**src/rtl/mem_port_arbiter_if.sv**
```systemverilog
// rtl/mem_port_arbiter_if.sv - requester and memory signals of the shared memory port
interface mem_port_arbiter_if #(
    parameter int ADDR_W = 64,
    parameter int DATA_W = 64
);
    logic              i_req;
    logic [ADDR_W-1:0] i_addr;
    logic              i_ack;
    logic [31:0]       i_rdata;
    logic              d_req;
    logic              d_we;
    logic [ADDR_W-1:0] d_addr;
    logic [DATA_W-1:0] d_wdata;
    logic              d_ack;
    logic [DATA_W-1:0] d_rdata;
    logic [ADDR_W-1:0] mem_addr;
    logic [DATA_W-1:0] mem_wdata;
    logic              mem_wr;
    logic [DATA_W-1:0] mem_rdata;
    logic              busy;

    modport master (
        output i_req, i_addr, d_req, d_we, d_addr, d_wdata, mem_rdata,
        input  i_ack, i_rdata, d_ack, d_rdata, mem_addr, mem_wdata, mem_wr, busy
    );

    modport slave (
        input  i_req, i_addr, d_req, d_we, d_addr, d_wdata, mem_rdata,
        output i_ack, i_rdata, d_ack, d_rdata, mem_addr, mem_wdata, mem_wr, busy
    );
endinterface

```
**src/rtl/mem_port_arbiter.sv**
```systemverilog
// rtl/mem_port_arbiter.sv - fetch/load-store arbiter for one single-port memory
// Optional macro ARB_ROUND_ROBIN_EN: alternate grants on contested requests.
module mem_port_arbiter #(
    parameter int ADDR_W  = 64,
    parameter int DATA_W  = 64,
    parameter int MEM_LAT = 2
) (
    input logic            CLK,
    input logic            RST,
    mem_port_arbiter_if.slave bus
);
    typedef enum logic [1:0] {IDLE = 2'd0, ACCESS = 2'd1, RESP = 2'd2} state_t;

    localparam logic [3:0] LAST = 4'(MEM_LAT - 1);

    state_t            state;
    logic [3:0]        cnt;
    logic              we_q;
    logic              owner_d;
    logic [ADDR_W-1:0] addr_q;
    logic [DATA_W-1:0] wdata_q;
    logic [DATA_W-1:0] resp_q;
    logic              wr_q;
    logic              i_ack_q;
    logic              d_ack_q;
    logic              busy_q;
    logic              grant_d;

`ifdef ARB_ROUND_ROBIN_EN
    // 1 = data won the most recent grant; resets to fetch so data wins first contest
    logic last_d;

    always_ff @(posedge CLK) begin
        if (RST) begin
            last_d <= 1'b0;
        end else if (state == IDLE && (bus.d_req || bus.i_req)) begin
            last_d <= grant_d;
        end
    end

    assign grant_d = bus.d_req && (!bus.i_req || !last_d);
`else
    assign grant_d = bus.d_req;
`endif

    always_ff @(posedge CLK) begin
        if (RST) begin
            state   <= IDLE;
            cnt     <= '0;
            we_q    <= 1'b0;
            owner_d <= 1'b0;
            addr_q  <= '0;
            wdata_q <= '0;
            resp_q  <= '0;
            wr_q    <= 1'b0;
            i_ack_q <= 1'b0;
            d_ack_q <= 1'b0;
            busy_q  <= 1'b0;
        end else begin
            case (state)
                IDLE: begin
                    wr_q    <= 1'b0;
                    i_ack_q <= 1'b0;
                    d_ack_q <= 1'b0;
                    if (bus.d_req || bus.i_req) begin
                        state   <= ACCESS;
                        busy_q  <= 1'b1;
                        cnt     <= '0;
                        owner_d <= grant_d;
                        if (grant_d) begin
                            addr_q  <= bus.d_addr;
                            wdata_q <= bus.d_wdata;
                            we_q    <= bus.d_we;
                            wr_q    <= bus.d_we;
                        end else begin
                            addr_q <= bus.i_addr;
                            we_q   <= 1'b0;
                        end
                    end
                end
                ACCESS: begin
                    // strobe was raised on entry, so it covers only the cnt==0 cycle
                    wr_q <= 1'b0;
                    cnt  <= cnt + 4'd1;
                    if (we_q || cnt == LAST) begin
                        if (!we_q) begin
                            resp_q <= bus.mem_rdata;
                        end
                        state   <= RESP;
                        d_ack_q <= owner_d;
                        i_ack_q <= !owner_d;
                    end
                end
                RESP: begin
                    state   <= IDLE;
                    busy_q  <= 1'b0;
                    i_ack_q <= 1'b0;
                    d_ack_q <= 1'b0;
                end
                default: begin
                    state   <= IDLE;
                    busy_q  <= 1'b0;
                    wr_q    <= 1'b0;
                    i_ack_q <= 1'b0;
                    d_ack_q <= 1'b0;
                end
            endcase
        end
    end

    assign bus.mem_addr  = addr_q;
    assign bus.mem_wdata = wdata_q;
    assign bus.mem_wr    = wr_q;
    assign bus.i_ack     = i_ack_q;
    assign bus.d_ack     = d_ack_q;
    assign bus.i_rdata   = resp_q[31:0];
    assign bus.d_rdata   = resp_q;
    assign bus.busy      = busy_q;
endmodule

```
**src/flat_wrapper.sv**
```systemverilog
// flat-port wrapper written by rule: the top's interface ports become plain ports
module mem_port_arbiter_flat 
#(
    parameter int ADDR_W  = 64,
    parameter int DATA_W  = 64,
    parameter int MEM_LAT = 2
)
  (CLK, RST, bus_i_req, bus_i_addr, bus_d_req, bus_d_we, bus_d_addr, bus_d_wdata, bus_mem_rdata, bus_i_ack, bus_i_rdata, bus_d_ack, bus_d_rdata, bus_mem_addr, bus_mem_wdata, bus_mem_wr, bus_busy);
  mem_port_arbiter_if #(.ADDR_W(ADDR_W), .DATA_W(DATA_W)) bus_i ();
  input logic CLK;
  input logic RST;
  input wire logic [$bits(bus_i.i_req)-1:0] bus_i_req;
  input wire logic [$bits(bus_i.i_addr)-1:0] bus_i_addr;
  input wire logic [$bits(bus_i.d_req)-1:0] bus_d_req;
  input wire logic [$bits(bus_i.d_we)-1:0] bus_d_we;
  input wire logic [$bits(bus_i.d_addr)-1:0] bus_d_addr;
  input wire logic [$bits(bus_i.d_wdata)-1:0] bus_d_wdata;
  input wire logic [$bits(bus_i.mem_rdata)-1:0] bus_mem_rdata;
  output wire logic [$bits(bus_i.i_ack)-1:0] bus_i_ack;
  output wire logic [$bits(bus_i.i_rdata)-1:0] bus_i_rdata;
  output wire logic [$bits(bus_i.d_ack)-1:0] bus_d_ack;
  output wire logic [$bits(bus_i.d_rdata)-1:0] bus_d_rdata;
  output wire logic [$bits(bus_i.mem_addr)-1:0] bus_mem_addr;
  output wire logic [$bits(bus_i.mem_wdata)-1:0] bus_mem_wdata;
  output wire logic [$bits(bus_i.mem_wr)-1:0] bus_mem_wr;
  output wire logic [$bits(bus_i.busy)-1:0] bus_busy;
  assign bus_i.i_req = bus_i_req;
  assign bus_i.i_addr = bus_i_addr;
  assign bus_i.d_req = bus_d_req;
  assign bus_i.d_we = bus_d_we;
  assign bus_i.d_addr = bus_d_addr;
  assign bus_i.d_wdata = bus_d_wdata;
  assign bus_i.mem_rdata = bus_mem_rdata;
  assign bus_i_ack = bus_i.i_ack;
  assign bus_i_rdata = bus_i.i_rdata;
  assign bus_d_ack = bus_i.d_ack;
  assign bus_d_rdata = bus_i.d_rdata;
  assign bus_mem_addr = bus_i.mem_addr;
  assign bus_mem_wdata = bus_i.mem_wdata;
  assign bus_mem_wr = bus_i.mem_wr;
  assign bus_busy = bus_i.busy;
  mem_port_arbiter #(.ADDR_W(ADDR_W), .DATA_W(DATA_W), .MEM_LAT(MEM_LAT)) u_core (.CLK(CLK), .RST(RST), .bus(bus_i));
endmodule
```
**config.mk**
```make
export PLATFORM = ihp-sg13g2
export DESIGN_NAME = mem_port_arbiter_flat
export DESIGN_NICKNAME = d
export VERILOG_FILES = /design/src/rtl/mem_port_arbiter_if.sv /design/src/rtl/mem_port_arbiter.sv /design/src/flat_wrapper.sv
export SDC_FILE = /design/constraint.sdc
export NUM_CORES = 1
export LEC_CHECK = 0
export ABC_AREA = 1
export BUFFER_PORTS_ARGS = -buffer_cell sg13g2_buf_2
export CORE_ASPECT_RATIO = 0.75
export CORE_MARGIN = 22
export CORE_UTILIZATION = 45
export CTS_BUF_LIST = sg13g2_buf_8
export DETAILED_ROUTE_END_ITERATION = 8
export PLACE_DENSITY = 0.8
export REMOVE_ABC_BUFFERS = 1
export SYNTH_ARGS = -nofsm -noshare
export SYNTH_HDL_FRONTEND = slang
export SYNTH_SLANG_ARGS = --single-unit
export TNS_END_PERCENT = 100
```
**constraint.sdc**
```tcl
create_clock -name CLK -period 1.7 [get_ports CLK]
set_clock_uncertainty 0.05 [all_clocks]
set_input_delay 0 -clock CLK [delete_from_list [all_inputs] [get_ports CLK]]
set_output_delay 0 -clock CLK [all_outputs]
set_load 0.01 [all_outputs]
```
=== Word-level counts from Yosys, hierarchy flattened ===
Index checks and enable logic that the tools add are counted.

* Output and inout port bits: 228
* Latch bits: 0
* RAM bits: 0
* Memory bits (read-only): 0
* Word-level logic and storage cells: 42
* Bits in registers: 204
* Input bits: 261
* Memories kept: 0

* Multiply operators: 0
* Reduce and logical (&&, ||, !) cells: 12
* Div/mod/pow operators: 0
* Bitwise operators: 2
* $lt $le $gt $ge: 0
* Shift-type cells: 0
* Eq/ne operators: 5
* Multiplexer cells: 11
* Add/subtract/negate cells: 1

{| class="wikitable"
|+ Operator list
! kind !! count
|-
| 64-bit 2-to-1 mux || 1
|-
| 4-bit one-hot mux with 2 select lines || 1
|-
| 2-bit AND reduction || 4
|-
| 3-bit AND reduction || 2
|-
| 4-bit by 1-bit adder with 4-bit output, second input constant || 1
|-
| 4-bit by 1-bit == test with 1-bit output, second input constant || 1
|-
| 2-bit 2-to-1 mux || 2
|-
| 4-bit 2-to-1 mux || 1
|-
| 2-bit by 1-bit != test with 1-bit output, second input constant || 2
|-
| 1-bit one-hot mux with 2 select lines || 2
|-
| 2-bit one-hot mux with 2 select lines || 1
|-
| 1-bit 2-to-1 mux || 3
|-
| 2-bit by 1-bit == test with 1-bit output, second input constant || 1
|-
| 2-bit == test, second input constant || 1
|-
| 2-bit zero test || 1
|-
| 1-bit logical OR || 2
|-
| 1-bit NOT || 2
|-
| 2-bit nonzero test || 1
|-
| 2-bit OR reduction || 1
|-
| 1-bit zero test || 1
|}

=== Logic depth before layout (Yosys ltp) ===
Gate-level depths: netlist of the first run.

* Depth in word-level cells: 4
* Mapped depth: 8

=== Worst setup path after synthesis of the first run ===
No wires, ideal clock.

* Kind: reg-to-reg
* From: reg u_core.state[1]
* To: reg u_core.resp_q[10], in the netlist u_core.bus.d_rdata[10]
* Stages on the path, launching flop included: 9
* Setup slack: 0.781 ns
* Data required time: 1.530 ns
* Buffers on the path: 2
* Period minus slack after synthesis: 0.919 ns
* Data arrival time: 0.748 ns
* Library setup time: 0.120 ns
* Cells stage by stage: dfrbpq_1 -> inv_2 -> nand2_2 -> nor2_2 -> nand2_2 -> buf_8 -> buf_8 -> nand2b_1 -> nor2b_1

* Longest elaborated chain between the ends: 2

{| class="wikitable"
|+ RTL lines
! what !! line !! text
|-
| start: declaration || mem_port_arbiter.sv:16 || <nowiki>state_t state;</nowiki>
|-
| start signal: assignment || mem_port_arbiter.sv:48 || <nowiki>state <= IDLE;</nowiki>
|-
| start signal: assignment || mem_port_arbiter.sv:66 || <nowiki>state <= ACCESS;</nowiki>
|-
| start signal: assignment || mem_port_arbiter.sv:89 || <nowiki>state <= RESP;</nowiki>
|-
| 2-bit by 1-bit == test with 1-bit output || mem_port_arbiter.sv:60 || <nowiki>case (state)</nowiki>
|-
| 3-bit AND reduction (no line) || n/a ||
|-
| end signal: assignment || mem_port_arbiter.sv:87 || <nowiki>resp_q <= bus.mem_rdata;</nowiki>
|-
| end: declaration || mem_port_arbiter.sv:22 || <nowiki>logic [DATA_W-1:0] resp_q;</nowiki>
|}

Every way passes these cells.
A chain may end at the register's enable or synchronous reset.

=== Worst setup path after layout of the first run ===
* From: reg u_core.state[1]
* To: reg u_core.addr_q[19], in the netlist u_core.bus.mem_addr[19]

* Longest elaborated chain between the ends: 2

{| class="wikitable"
|+ RTL lines
! what !! line !! text
|-
| 2-bit zero test || mem_port_arbiter.sv:60 ||
|-
| 2-bit AND reduction (no line) || n/a ||
|-
| end signal: assignment || mem_port_arbiter.sv:71 || <nowiki>addr_q <= bus.d_addr;</nowiki>
|-
| end signal: assignment || mem_port_arbiter.sv:76 || <nowiki>addr_q <= bus.i_addr;</nowiki>
|-
| end: declaration || mem_port_arbiter.sv:20 || <nowiki>logic [ADDR_W-1:0] addr_q;</nowiki>
|}

Every way passes these cells.

==> run summary, run 1 <==
Synth cell types = 19
Setup violations, final = 0
slowest stage delay, CP = 390 ps
most frequent cells in the layout = buf_2 (493), dlygate4sd3_1 (249), dfrbpq_1 (204), tiehi (204), inv_1 (202)
Max Buffers Root-to-Sink = 3
Syn Inst Count = 1285
Worst VDD drop = 18.1 mV
Global Route Usage Sum = 12.9%
CP endpoint kind = flip-flop
most common library cell in the layout ignoring fill and taps = buf_2
drt first-iter violations = 880
worst path bufs/invs = 4
Max Slew Vio Count = 0
PortBufs = 488
max-fanout violation count = 0
leak pwr = 987 nW
DR vias = 12278
Root Buffer = buf_8
# diodes = 0
Worst Hold Class = in -> reg
Worst Setup Start Kind = flip-flop
tapcell count = 0
Reg area = 9990 um2
Post-route DRC = 0
fraction of layout cells with a size suffix above 1 = 23.4%
post_cts resized = 0
die height = 221 um
fill count = 1751
Post-Route WL = 62.7 mm
sequential share of the synthesized area = 53.4%
DIE AREA = 61700 um2
vias in the first global route = 11911
Top Family by Delay on Critical Path = buffers and inverters
Logic pwr share = 17.8%
worst-path maximum fanout = 7
Crit-path slowest cell = dlygate4sd3_1
Max Cap Viol = 0
Reg2Reg Setup Slack = 110 ps
Achievable Freq = 628 MHz
Final nets = 2547
Routed WL per cell = 27.4 um
Worst Path Arrival = 1690 ps
CTS tree = built
P_int = 0.00949 W
I/O pin count = 489
post-layout util = 71.7%
final cycle utilization of the critical path = 93.7%
cell mode on critical path = buf_1
global-route wire length before repair = 91.0 mm
HPWL Detailed = 44.9 mm
Synth Cell Area = 18700 um2
Final Hold Fails = 0
final hold slack = 29.4 ps
htree depth = 2
antenna violations before repair = 0
Ys Warns = 1
critical-path cell list = nor2_2, o21ai_1, buf_1, buf_1, buf_1, nor2_1, nor3_1, dlygate4sd3_1
area of the multi-input gates = 6370 um2
DR pass1 iterations = 5
GRT Residual Overflow = 0
Synth area leader = dfrbpq_1
Flop pwr share = 59.9%
Core Region = 40900 um2
synth top area cells = dfrbpq_1 (53%), o21ai_1 (6.2%), inv_1 (5.9%)
slew margin rel. = 90.1%
Die W = 280 um
Worst Path Required = 1800 ps
TritonCTS buffer count = 31
Final min period = 1590 ps
area grow syn2layout = 56.5%
initial core utilization = 45.8%
clk sinks = 204
Crit Path Class = reg -> reg
actual slew at the worst max-slew pin = 248 ps
Yosys top cell area share = 53.4%
worst skew pair latency = 270 ps
routability cong. = 0.614
part of the power in the clock network = 22.2%
FP Rows = 46
register bit total from synthesis = 204
clk slew on worst S/H paths = 30 ps
status = completed
largest net degree at the start of global routing = 9
P per Cell Area = 407 nW/um2
Psw = 0.00244 W
Final ANT Viol Nets = 0
sw frac = 20.5%
via density per instance = 5.37
average size of a mapped cell = 14.6 um2
[flip-flops by register name, indices dropped and copies added (netlist names), 2 cells and up]
signal	flops
u_core.bus.mem_wdata	64
u_core.bus.mem_addr	64
u_core.state	2
u_core.cnt	4
u_core.bus.d_rdata	64
[synthesized netlist by cell type, drive strengths merged]
library cell,count
nand3,69
dfrbpq,204
inv,204
nand2,146
tiehi,1
buf,118
nor2,147
nor2b,65
nor3,64
o21ai,129
a21oi,74
nand2b,64
[worst min-delay path, delay by kind of cell]
kind / cells / cell delay (ps)
and+or+nand+nor: 3 / 170
AOI/OAI and AO/OA: 1 / 70
buffers and inverters: 1 / 60
[kinds of logic (layout without fill, tap and decap cells)]
family                 count (synthesis)  in the layout  synth area share [%]
buffers and inverters                322           1121                  12.6
other                                  1            204                0.0387
and+or+nand+nor                      555            555                  24.2
DFF                                  204            204                  53.4
AOI/OAI and AO/OA                    203            203                  9.83
[final timing paths]
check / from / to / cells past startpoint
max reg2reg: u_core.state[1] / u_core.bus.mem_addr[19] / 8
min reg2reg: u_core.bus.mem_wdata[60] / u_core.bus.mem_wdata[60] / 2
min: bus_d_addr[13] / u_core.bus.mem_addr[13] / 5
max: u_core.state[1] / u_core.bus.mem_addr[19] / 8
[repair_timing]
item | CTS | global route
endpoints found under the setup margin | 0 | 1
setup buffers | 0 | 2
hold buffers | 249 | 0
endpoints found under the hold margin | 192 | 0
[power by group through the flow]
stage	clock network, W	registers, W	logic [W]
floorplan	0	0.00726	0.000706
global placement	0	0.00719	0.00161
detailed placement	0	0.00721	0.00164
CTS	0.00267	0.00714	0.00204
global route	0.00285	0.00717	0.00231
finish	0.00265	0.00715	0.00213
[per-layer routing]
layer   GRT usage, %  vias up  wire (um)
Metal1             -     5903          -
Metal3          17.0      670      23300
Metal5             0        -         35
Metal4          1.47        4       5480
Metal2          35.5     5701      33900
[through the flow]
step	cell area (um2)	worst slack (ps)	instances	TNS (ps)	total power (W)
floorplan	19000	-898	1370	-87730	0.00797
global placement	24400	397	2002	0	0.00880
detailed placement	24400	324	2002	0	0.00885
CTS	29300	179	2285	0	0.0119
global route	29300	-10.2	2287	-10.2	0.0123
finish	29300	107	2287	0	0.0119
[area by class of cell]
type                            count  share of cell area [%]
Multi-Input combinational cell    758                    21.7
Clock buffer                       33                    2.66
Timing Repair Buffer              883                    32.6
Tie cell                          204                    5.05
Inverter                          204                    3.81
Sequential cell                   204                    34.1
Clock inverter                      1                  0.0371
No activity file was read; power rests on OpenSTA's default activity.
==> run 2: changes to the inputs <==
Settings changed: RECOVER_POWER set to 25.
==> run 2 against run 1 <==
Register-to-register slack barely moved. Via count fell by 0.33%. First-iteration DRC count fell by 1.1%. Wire length fell by 0.13%. Die area did not move. Sequential cell count did not move. Utilization fell by 0.47 points.
==> run summary, run 2 (synthesis results as in run 1) <==
worst path bufs/invs = 4 (unchanged)
initial core utilization = 45.8% (unchanged)
Reg2Reg Setup Slack = 110 ps (about the same)
area of the multi-input gates = 6370 um2 (unchanged)
fraction of layout cells with a size suffix above 1 = 18.7% (-4.7 points)
cell mode on critical path = buf_1
final hold slack = 28.7 ps (-0.728 ps)
Final ANT Viol Nets = 0 (unchanged)
vias in the first global route = 11911 (unchanged)
Global Route Usage Sum = 12.9% (unchanged)
worst skew pair latency = 270 ps (about the same)
via density per instance = 5.35 (-0.33%)
Worst Path Arrival = 1690 ps (about the same)
# diodes = 0 (unchanged)
slew margin rel. = 90.1% (about the same)
max-fanout violation count = 0 (unchanged)
final cycle utilization of the critical path = 93.7% (about the same)
HPWL Detailed = 44.9 mm (unchanged)
most common library cell in the layout ignoring fill and taps = buf_2
global-route wire length before repair = 91.0 mm (unchanged)
DR vias = 12238 (-0.33%)
actual slew at the worst max-slew pin = 249 ps (+0.759 ps)
critical-path cell list = nor2_2, o21ai_1, buf_1, buf_1, buf_1, nor2_1, nor3_1, dlygate4sd3_1
most frequent cells in the layout = buf_2 (386), dlygate4sd3_1 (249), buf_1 (248)
worst reg-to-reg path cell count = 8 (unchanged)
GRT Residual Overflow = 0 (unchanged)
Achievable Freq = 628 MHz (about the same)
Post-route DRC = 0 (unchanged)
worst-path maximum fanout = 7 (unchanged)
worst reg2reg startpoint = u_core.state[1]
drt first-iter violations = 870 (-1.1%)
Flop pwr share = 60.1% (+0.2 points)
Psw = 0.00244 W (-0.12%)
largest net degree at the start of global routing = 9 (unchanged)
Root Buffer = buf_8
CTS tree = built
routability cong. = 0.614 (unchanged)
DIE AREA = 61700 um2 (unchanged)
Max Buffers Root-to-Sink = 3 (unchanged)
Die W = 280 um (unchanged)
Layout Cells excl Fill = 2287 (unchanged)
FP Rows = 46 (unchanged)
Final min period = 1590 ps (-0.795 ps)
Post-Route WL = 62.6 mm (-0.13%)
part of the power in the clock network = 22.4% (+0.2 points)
htree depth = 2 (unchanged)
die height = 221 um (unchanged)
Final nets = 2547 (unchanged)
Crit Path Class = reg -> reg
Setup violations, final = 0 (unchanged)
Worst VDD drop = 18.2 mV (+0.29%)
Design Power = 0.0119 W (-0.42%)
Routed WL per cell = 27.4 um (-0.13%)
TNS Setup = 0 ps (unchanged)
PortBufs = 488 (unchanged)
P_int = 0.00944 W (-0.49%)
HP Start = bus_d_addr[53]
Metal4 wire len = 5.45 mm (-0.46%)
DR pass1 iterations = 5 (unchanged)
post_cts resized = 0 (unchanged)
area grow syn2layout = 55.4%
r2r endpoint = u_core.bus.mem_addr[19]
Logic pwr share = 17.5% (-0.3 points)
I/O pin count = 489 (unchanged)
critical path depth = 8 (unchanged)
Core Region = 40900 um2 (unchanged)
tapcell count = 0 (unchanged)
Worst Hold Class = in -> reg
sw frac = 20.5% (+0.061 points)
clk slew on worst S/H paths = 30 ps (about the same)
Placement Cell Area = 24400 um2 (unchanged)
Top Family by Delay on Critical Path = buffers and inverters
placed insts = 2002 (unchanged)
Final Hold Fails = 0 (unchanged)
DRT Metal2 WL = 33.9 mm (about the same)
hold path endpoint = u_core.bus.mem_addr[53]
Max Cap Viol = 0 (unchanged)
Crit-path slowest cell = dlygate4sd3_1
Metal3 wire len = 23.3 mm (unchanged)
Reg area = 9990 um2 (unchanged)
TritonCTS buffer count = 31 (unchanged)
Worst Path Required = 1800 ps (about the same)
fill count = 1824 (+4.2%)
clk sinks = 204 (unchanged)
leak pwr = 981 nW (-0.61%)
CP endpoint kind = flip-flop
status = completed
final instance area = 29100 um2 (-0.66%)
Hold Path Depth = 5 (unchanged)
Max Slew Vio Count = 0 (unchanged)
antenna violations before repair = 0 (unchanged)
slowest stage delay, CP = 390 ps (about the same)
P per Cell Area = 408 nW/um2 (+0.25%)
Worst Setup Start Kind = flip-flop
## run 2: worst reg2reg max path, stage delays in order, from the launching register on
cell and delay [ps]:
dfrbpq_1 240, nor2_2 90, o21ai_1 120, buf_1 140
buf_1 130, buf_1 160, nor2_1 60, nor3_1 100
dlygate4sd3_1 390
## run 2: layout make-up
cell class | count | share of cell area [%]
flip-flops and latches | 204 | 34.3
clock buffers | 33 | 2.67
clock inverters | 1 | 0.0374
tie cells | 204 | 5.09
multi-input cells | 758 | 21.9
inverters | 204 | 3.84
repair buffers | 883 | 32.2
## run 2: power groups by stage
stage          sequential (W)  combinational, W  clock, W
2_1_floorplan         0.00726          0.000706         0
6_report              0.00715           0.00208   0.00266
5_1_grt               0.00717           0.00227   0.00285
4_1_cts               0.00714           0.00204   0.00267
3_3_place_gp          0.00719           0.00161         0
3_5_place_dp          0.00721           0.00164         0
## run 2: what timing repair did
action                                  CTS  global route
endpoints found under the setup margin    0             1
setup buffers                             0             2
endpoints found under the hold margin   192             0
hold buffers                            249             0
## run 2: worst max-delay path by stage
stage,startpoint,slack (ps),endpoint
3_5_place_dp,u_core.cnt[1],320,u_core.bus.d_rdata[35]
3_3_place_gp,u_core.cnt[1],400,u_core.bus.d_rdata[35]
4_1_cts,u_core.state[1],180,u_core.bus.mem_addr[19]
5_1_grt,u_core.state[1],-10,u_core.bus.mem_addr[19]
2_1_floorplan,bus_d_req,-900,u_core.bus.mem_addr[0]
6_report,u_core.state[1],110,u_core.bus.mem_addr[19]
## run 2: layer usage
metal / global-route usage [%] / share of wire, % / vias to the layer above
Metal5: 0 / 0 / -
Metal4: 1.47 / 8.7 / 0
Metal3: 17.0 / 37 / 639
Metal2: 35.5 / 54 / 5701
Metal1: - / - / 5898
## run 2: stage by stage
step,util (%),setup WS [ps]
4_1_cts,71.6,179
3_3_place_gp,59.8,397
6_report,71.2,107
3_5_place_dp,59.8,324
5_1_grt,71.2,-10.2
2_1_floorplan,-,-898
==> run 3: changes to the inputs <==
Settings changed: GPL_TIMING_DRIVEN set to 0.
==> run 3 against run 2 <==
Die area unchanged. Critical path type is now in -> reg. Highest routed layer is now Metal5. Global-route usage increased by 0.48 points. Cell count shrank 0.79%. Design area fell by 0.46%. Sequential share of layout area up 0.16 points. Sequential power is essentially flat. Worst setup slack lost 24 ps.
==> run summary, run 3 (synthesis results as in run 1) <==
status = completed
TritonCTS buffer count = 31 (unchanged)
Design Power = 0.0119 W (+0.46%)
slew margin rel. = 90.6% (+0.49 points)
I/O pin count = 489 (unchanged)
Max Cap Viol = 0 (unchanged)
Metal3 wire len = 23.6 mm (+1.1%)
Worst Setup Start Kind = input pin
Post-route DRC = 0 (unchanged)
area grow syn2layout = 54.7%
max-fanout violation count = 0 (unchanged)
Worst Hold Class = in -> reg
Crit-path slowest cell = dlygate4sd3_1
# diodes = 0 (unchanged)
Worst Path Required = 1770 ps (-30 ps)
Root Buffer = buf_8
Metal4 wire len = 6.11 mm (+12%)
tapcell count = 0 (unchanged)
fill count = 1835 (+0.60%)
Achievable Freq = 619 MHz (-1.5%)
slowest stage delay, CP = 380 ps (about the same)
initial core utilization = 45.8% (unchanged)
clk slew on worst S/H paths = 30 ps (about the same)
global-route wire length before repair = 93.5 mm (+2.7%)
DR pass1 iterations = 5 (unchanged)
clk sinks = 204 (unchanged)
CP endpoint kind = flip-flop
post-layout util = 70.9% (-0.32 points)
fraction of layout cells with a size suffix above 1 = 19.6% (+0.90 points)
antenna violations before repair = 0 (unchanged)
Crit Path Class = in -> reg
Final min period = 1620 ps (+24.0 ps)
final instance area = 29000 um2 (-0.46%)
Die W = 280 um (unchanged)
largest net degree at the start of global routing = 9 (unchanged)
CTS tree = built
Layout Cells excl Fill = 2269 (-0.79%)
routability cong. = 0.612 (-0.31%)
GRT Residual Overflow = 0 (unchanged)
Final ANT Viol Nets = 0 (unchanged)
Post-Route WL = 65.3 mm (+4.4%)
DR vias = 12278 (+0.33%)
leak pwr = 989 nW (+0.85%)
FP Rows = 46 (unchanged)
Core Region = 40900 um2 (unchanged)
via density per instance = 5.41 (+1.1%)
Worst VDD drop = 10.2 mV (-44%)
most common library cell in the layout ignoring fill and taps = buf_2
Top Family by Delay on Critical Path = buffers and inverters
Routed WL per cell = 28.8 um (+5.2%)
worst skew pair latency = 260 ps (about the same)
HPWL Detailed = 46.1 mm (+2.7%)
Global Route Usage Sum = 13.4% (+0.48 points)
P per Cell Area = 412 nW/um2 (+0.92%)
htree depth = 2 (unchanged)
worst path bufs/invs = 7 (+3)
drt first-iter violations = 1031 (+19%)
setup bufs post-CTS = 0 (unchanged)
placed insts = 1996 (-0.30%)
critical-path cell list = buf_2, buf_1, buf_1, buf_2, buf_1, buf_2, nand2_1, o21ai_1, dlygate4sd3_1, nor2_1, nor3_1
Setup violations, final = 0 (unchanged)
Max Buffers Root-to-Sink = 3 (unchanged)
die height = 221 um (unchanged)
actual slew at the worst max-slew pin = 237 ps (-12.2 ps)
most frequent cells in the layout = buf_2 (399), dlygate4sd3_1 (243), buf_1 (219)
worst-path maximum fanout = 8 (+1)
vias in the first global route = 11694 (-1.8%)
Placement Cell Area = 24400 um2 (-0.22%)
Final Hold Fails = 0 (unchanged)
DRT Metal2 WL = 35.7 mm (+5.3%)
PortBufs = 488 (unchanged)
Max Slew Vio Count = 0 (unchanged)
final cycle utilization of the critical path = 95.1% (+1.4 points)
unrepaired setup endpoints after global routing = false
Final nets = 2529 (-0.71%)
DIE AREA = 61700 um2 (unchanged)
Worst Path Arrival = 1690 ps (about the same)
## run 3: changes by cell type in the layout (fill, tap and decap cells not counted)
cell / delta
buf_1: -29
buf_2: +13
buf_4: +4
dlygate4sd3_1: -6
## run 3: path summary, 6_finish.rpt
kind,start,to,slack [ps],cells after the start
worst max-delay path,bus_d_req,u_core.bus.mem_addr[6],80,11
worst min register to register,u_core.bus.mem_wdata[27],u_core.bus.mem_wdata[27],230,2
worst max register to register,u_core.cnt[1],u_core.bus.d_rdata[17],150,10
worst min-delay path,bus_d_addr[12],u_core.bus.mem_addr[12],30,5
## run 3: area by class of cell
class	instances	area [um2]	area share, %
tie	204	1480	5.11
inverter	204	1120	3.86
timing repair buffer	865	9240	31.9
clock inverter	1	10.9	0.0376
sequential	204	9990	34.5
multi-input combinational	758	6370	22.0
clock buffer	33	778	2.69
## run 3: worst min-delay path, delay by kind of cell
family / cells / cell delay, ps
buffers and inverters: 1 / 60
AOI/OAI and AO/OA: 1 / 80
and+or+nand+nor: 3 / 160
## run 3: timing repair
item,CTS,global route
endpoints found under the setup margin,24,70
gates resized for setup,8,19
cloned,0,0
endpoints found under the hold margin,188,0
hold buffers,243,0
## run 3: layer usage
layer	GRT usage [%]	part of all wire [%]
Metal3	16.9	36
Metal2	37.7	55
Metal4	1.48	9.4
Metal5	0	0.026
## run 3: through the flow
| step | setup WS, ps | hold WS (ps) | setup TNS, ps |
|---|---|---|---|
| finish | 83.4 | 25.3 | 0 |
| global route | 14.3 | 17.3 | 0 |
| CTS | 0.309 | 3.15 | 0 |
| detailed placement | -258 | 160 | -6680 |
| global placement | -3410 | 156 | -441180 |
| floorplan | -898 | 2.72 | -87730 |
## run 3: report_power, final
part | switching (W) | total, W | internal (W)
Combinational | 0.00110 | 0.00211 | 0.00100
Clock | 0.00125 | 0.00269 | 0.00144
Sequential | 0.000146 | 0.00714 | 0.00700
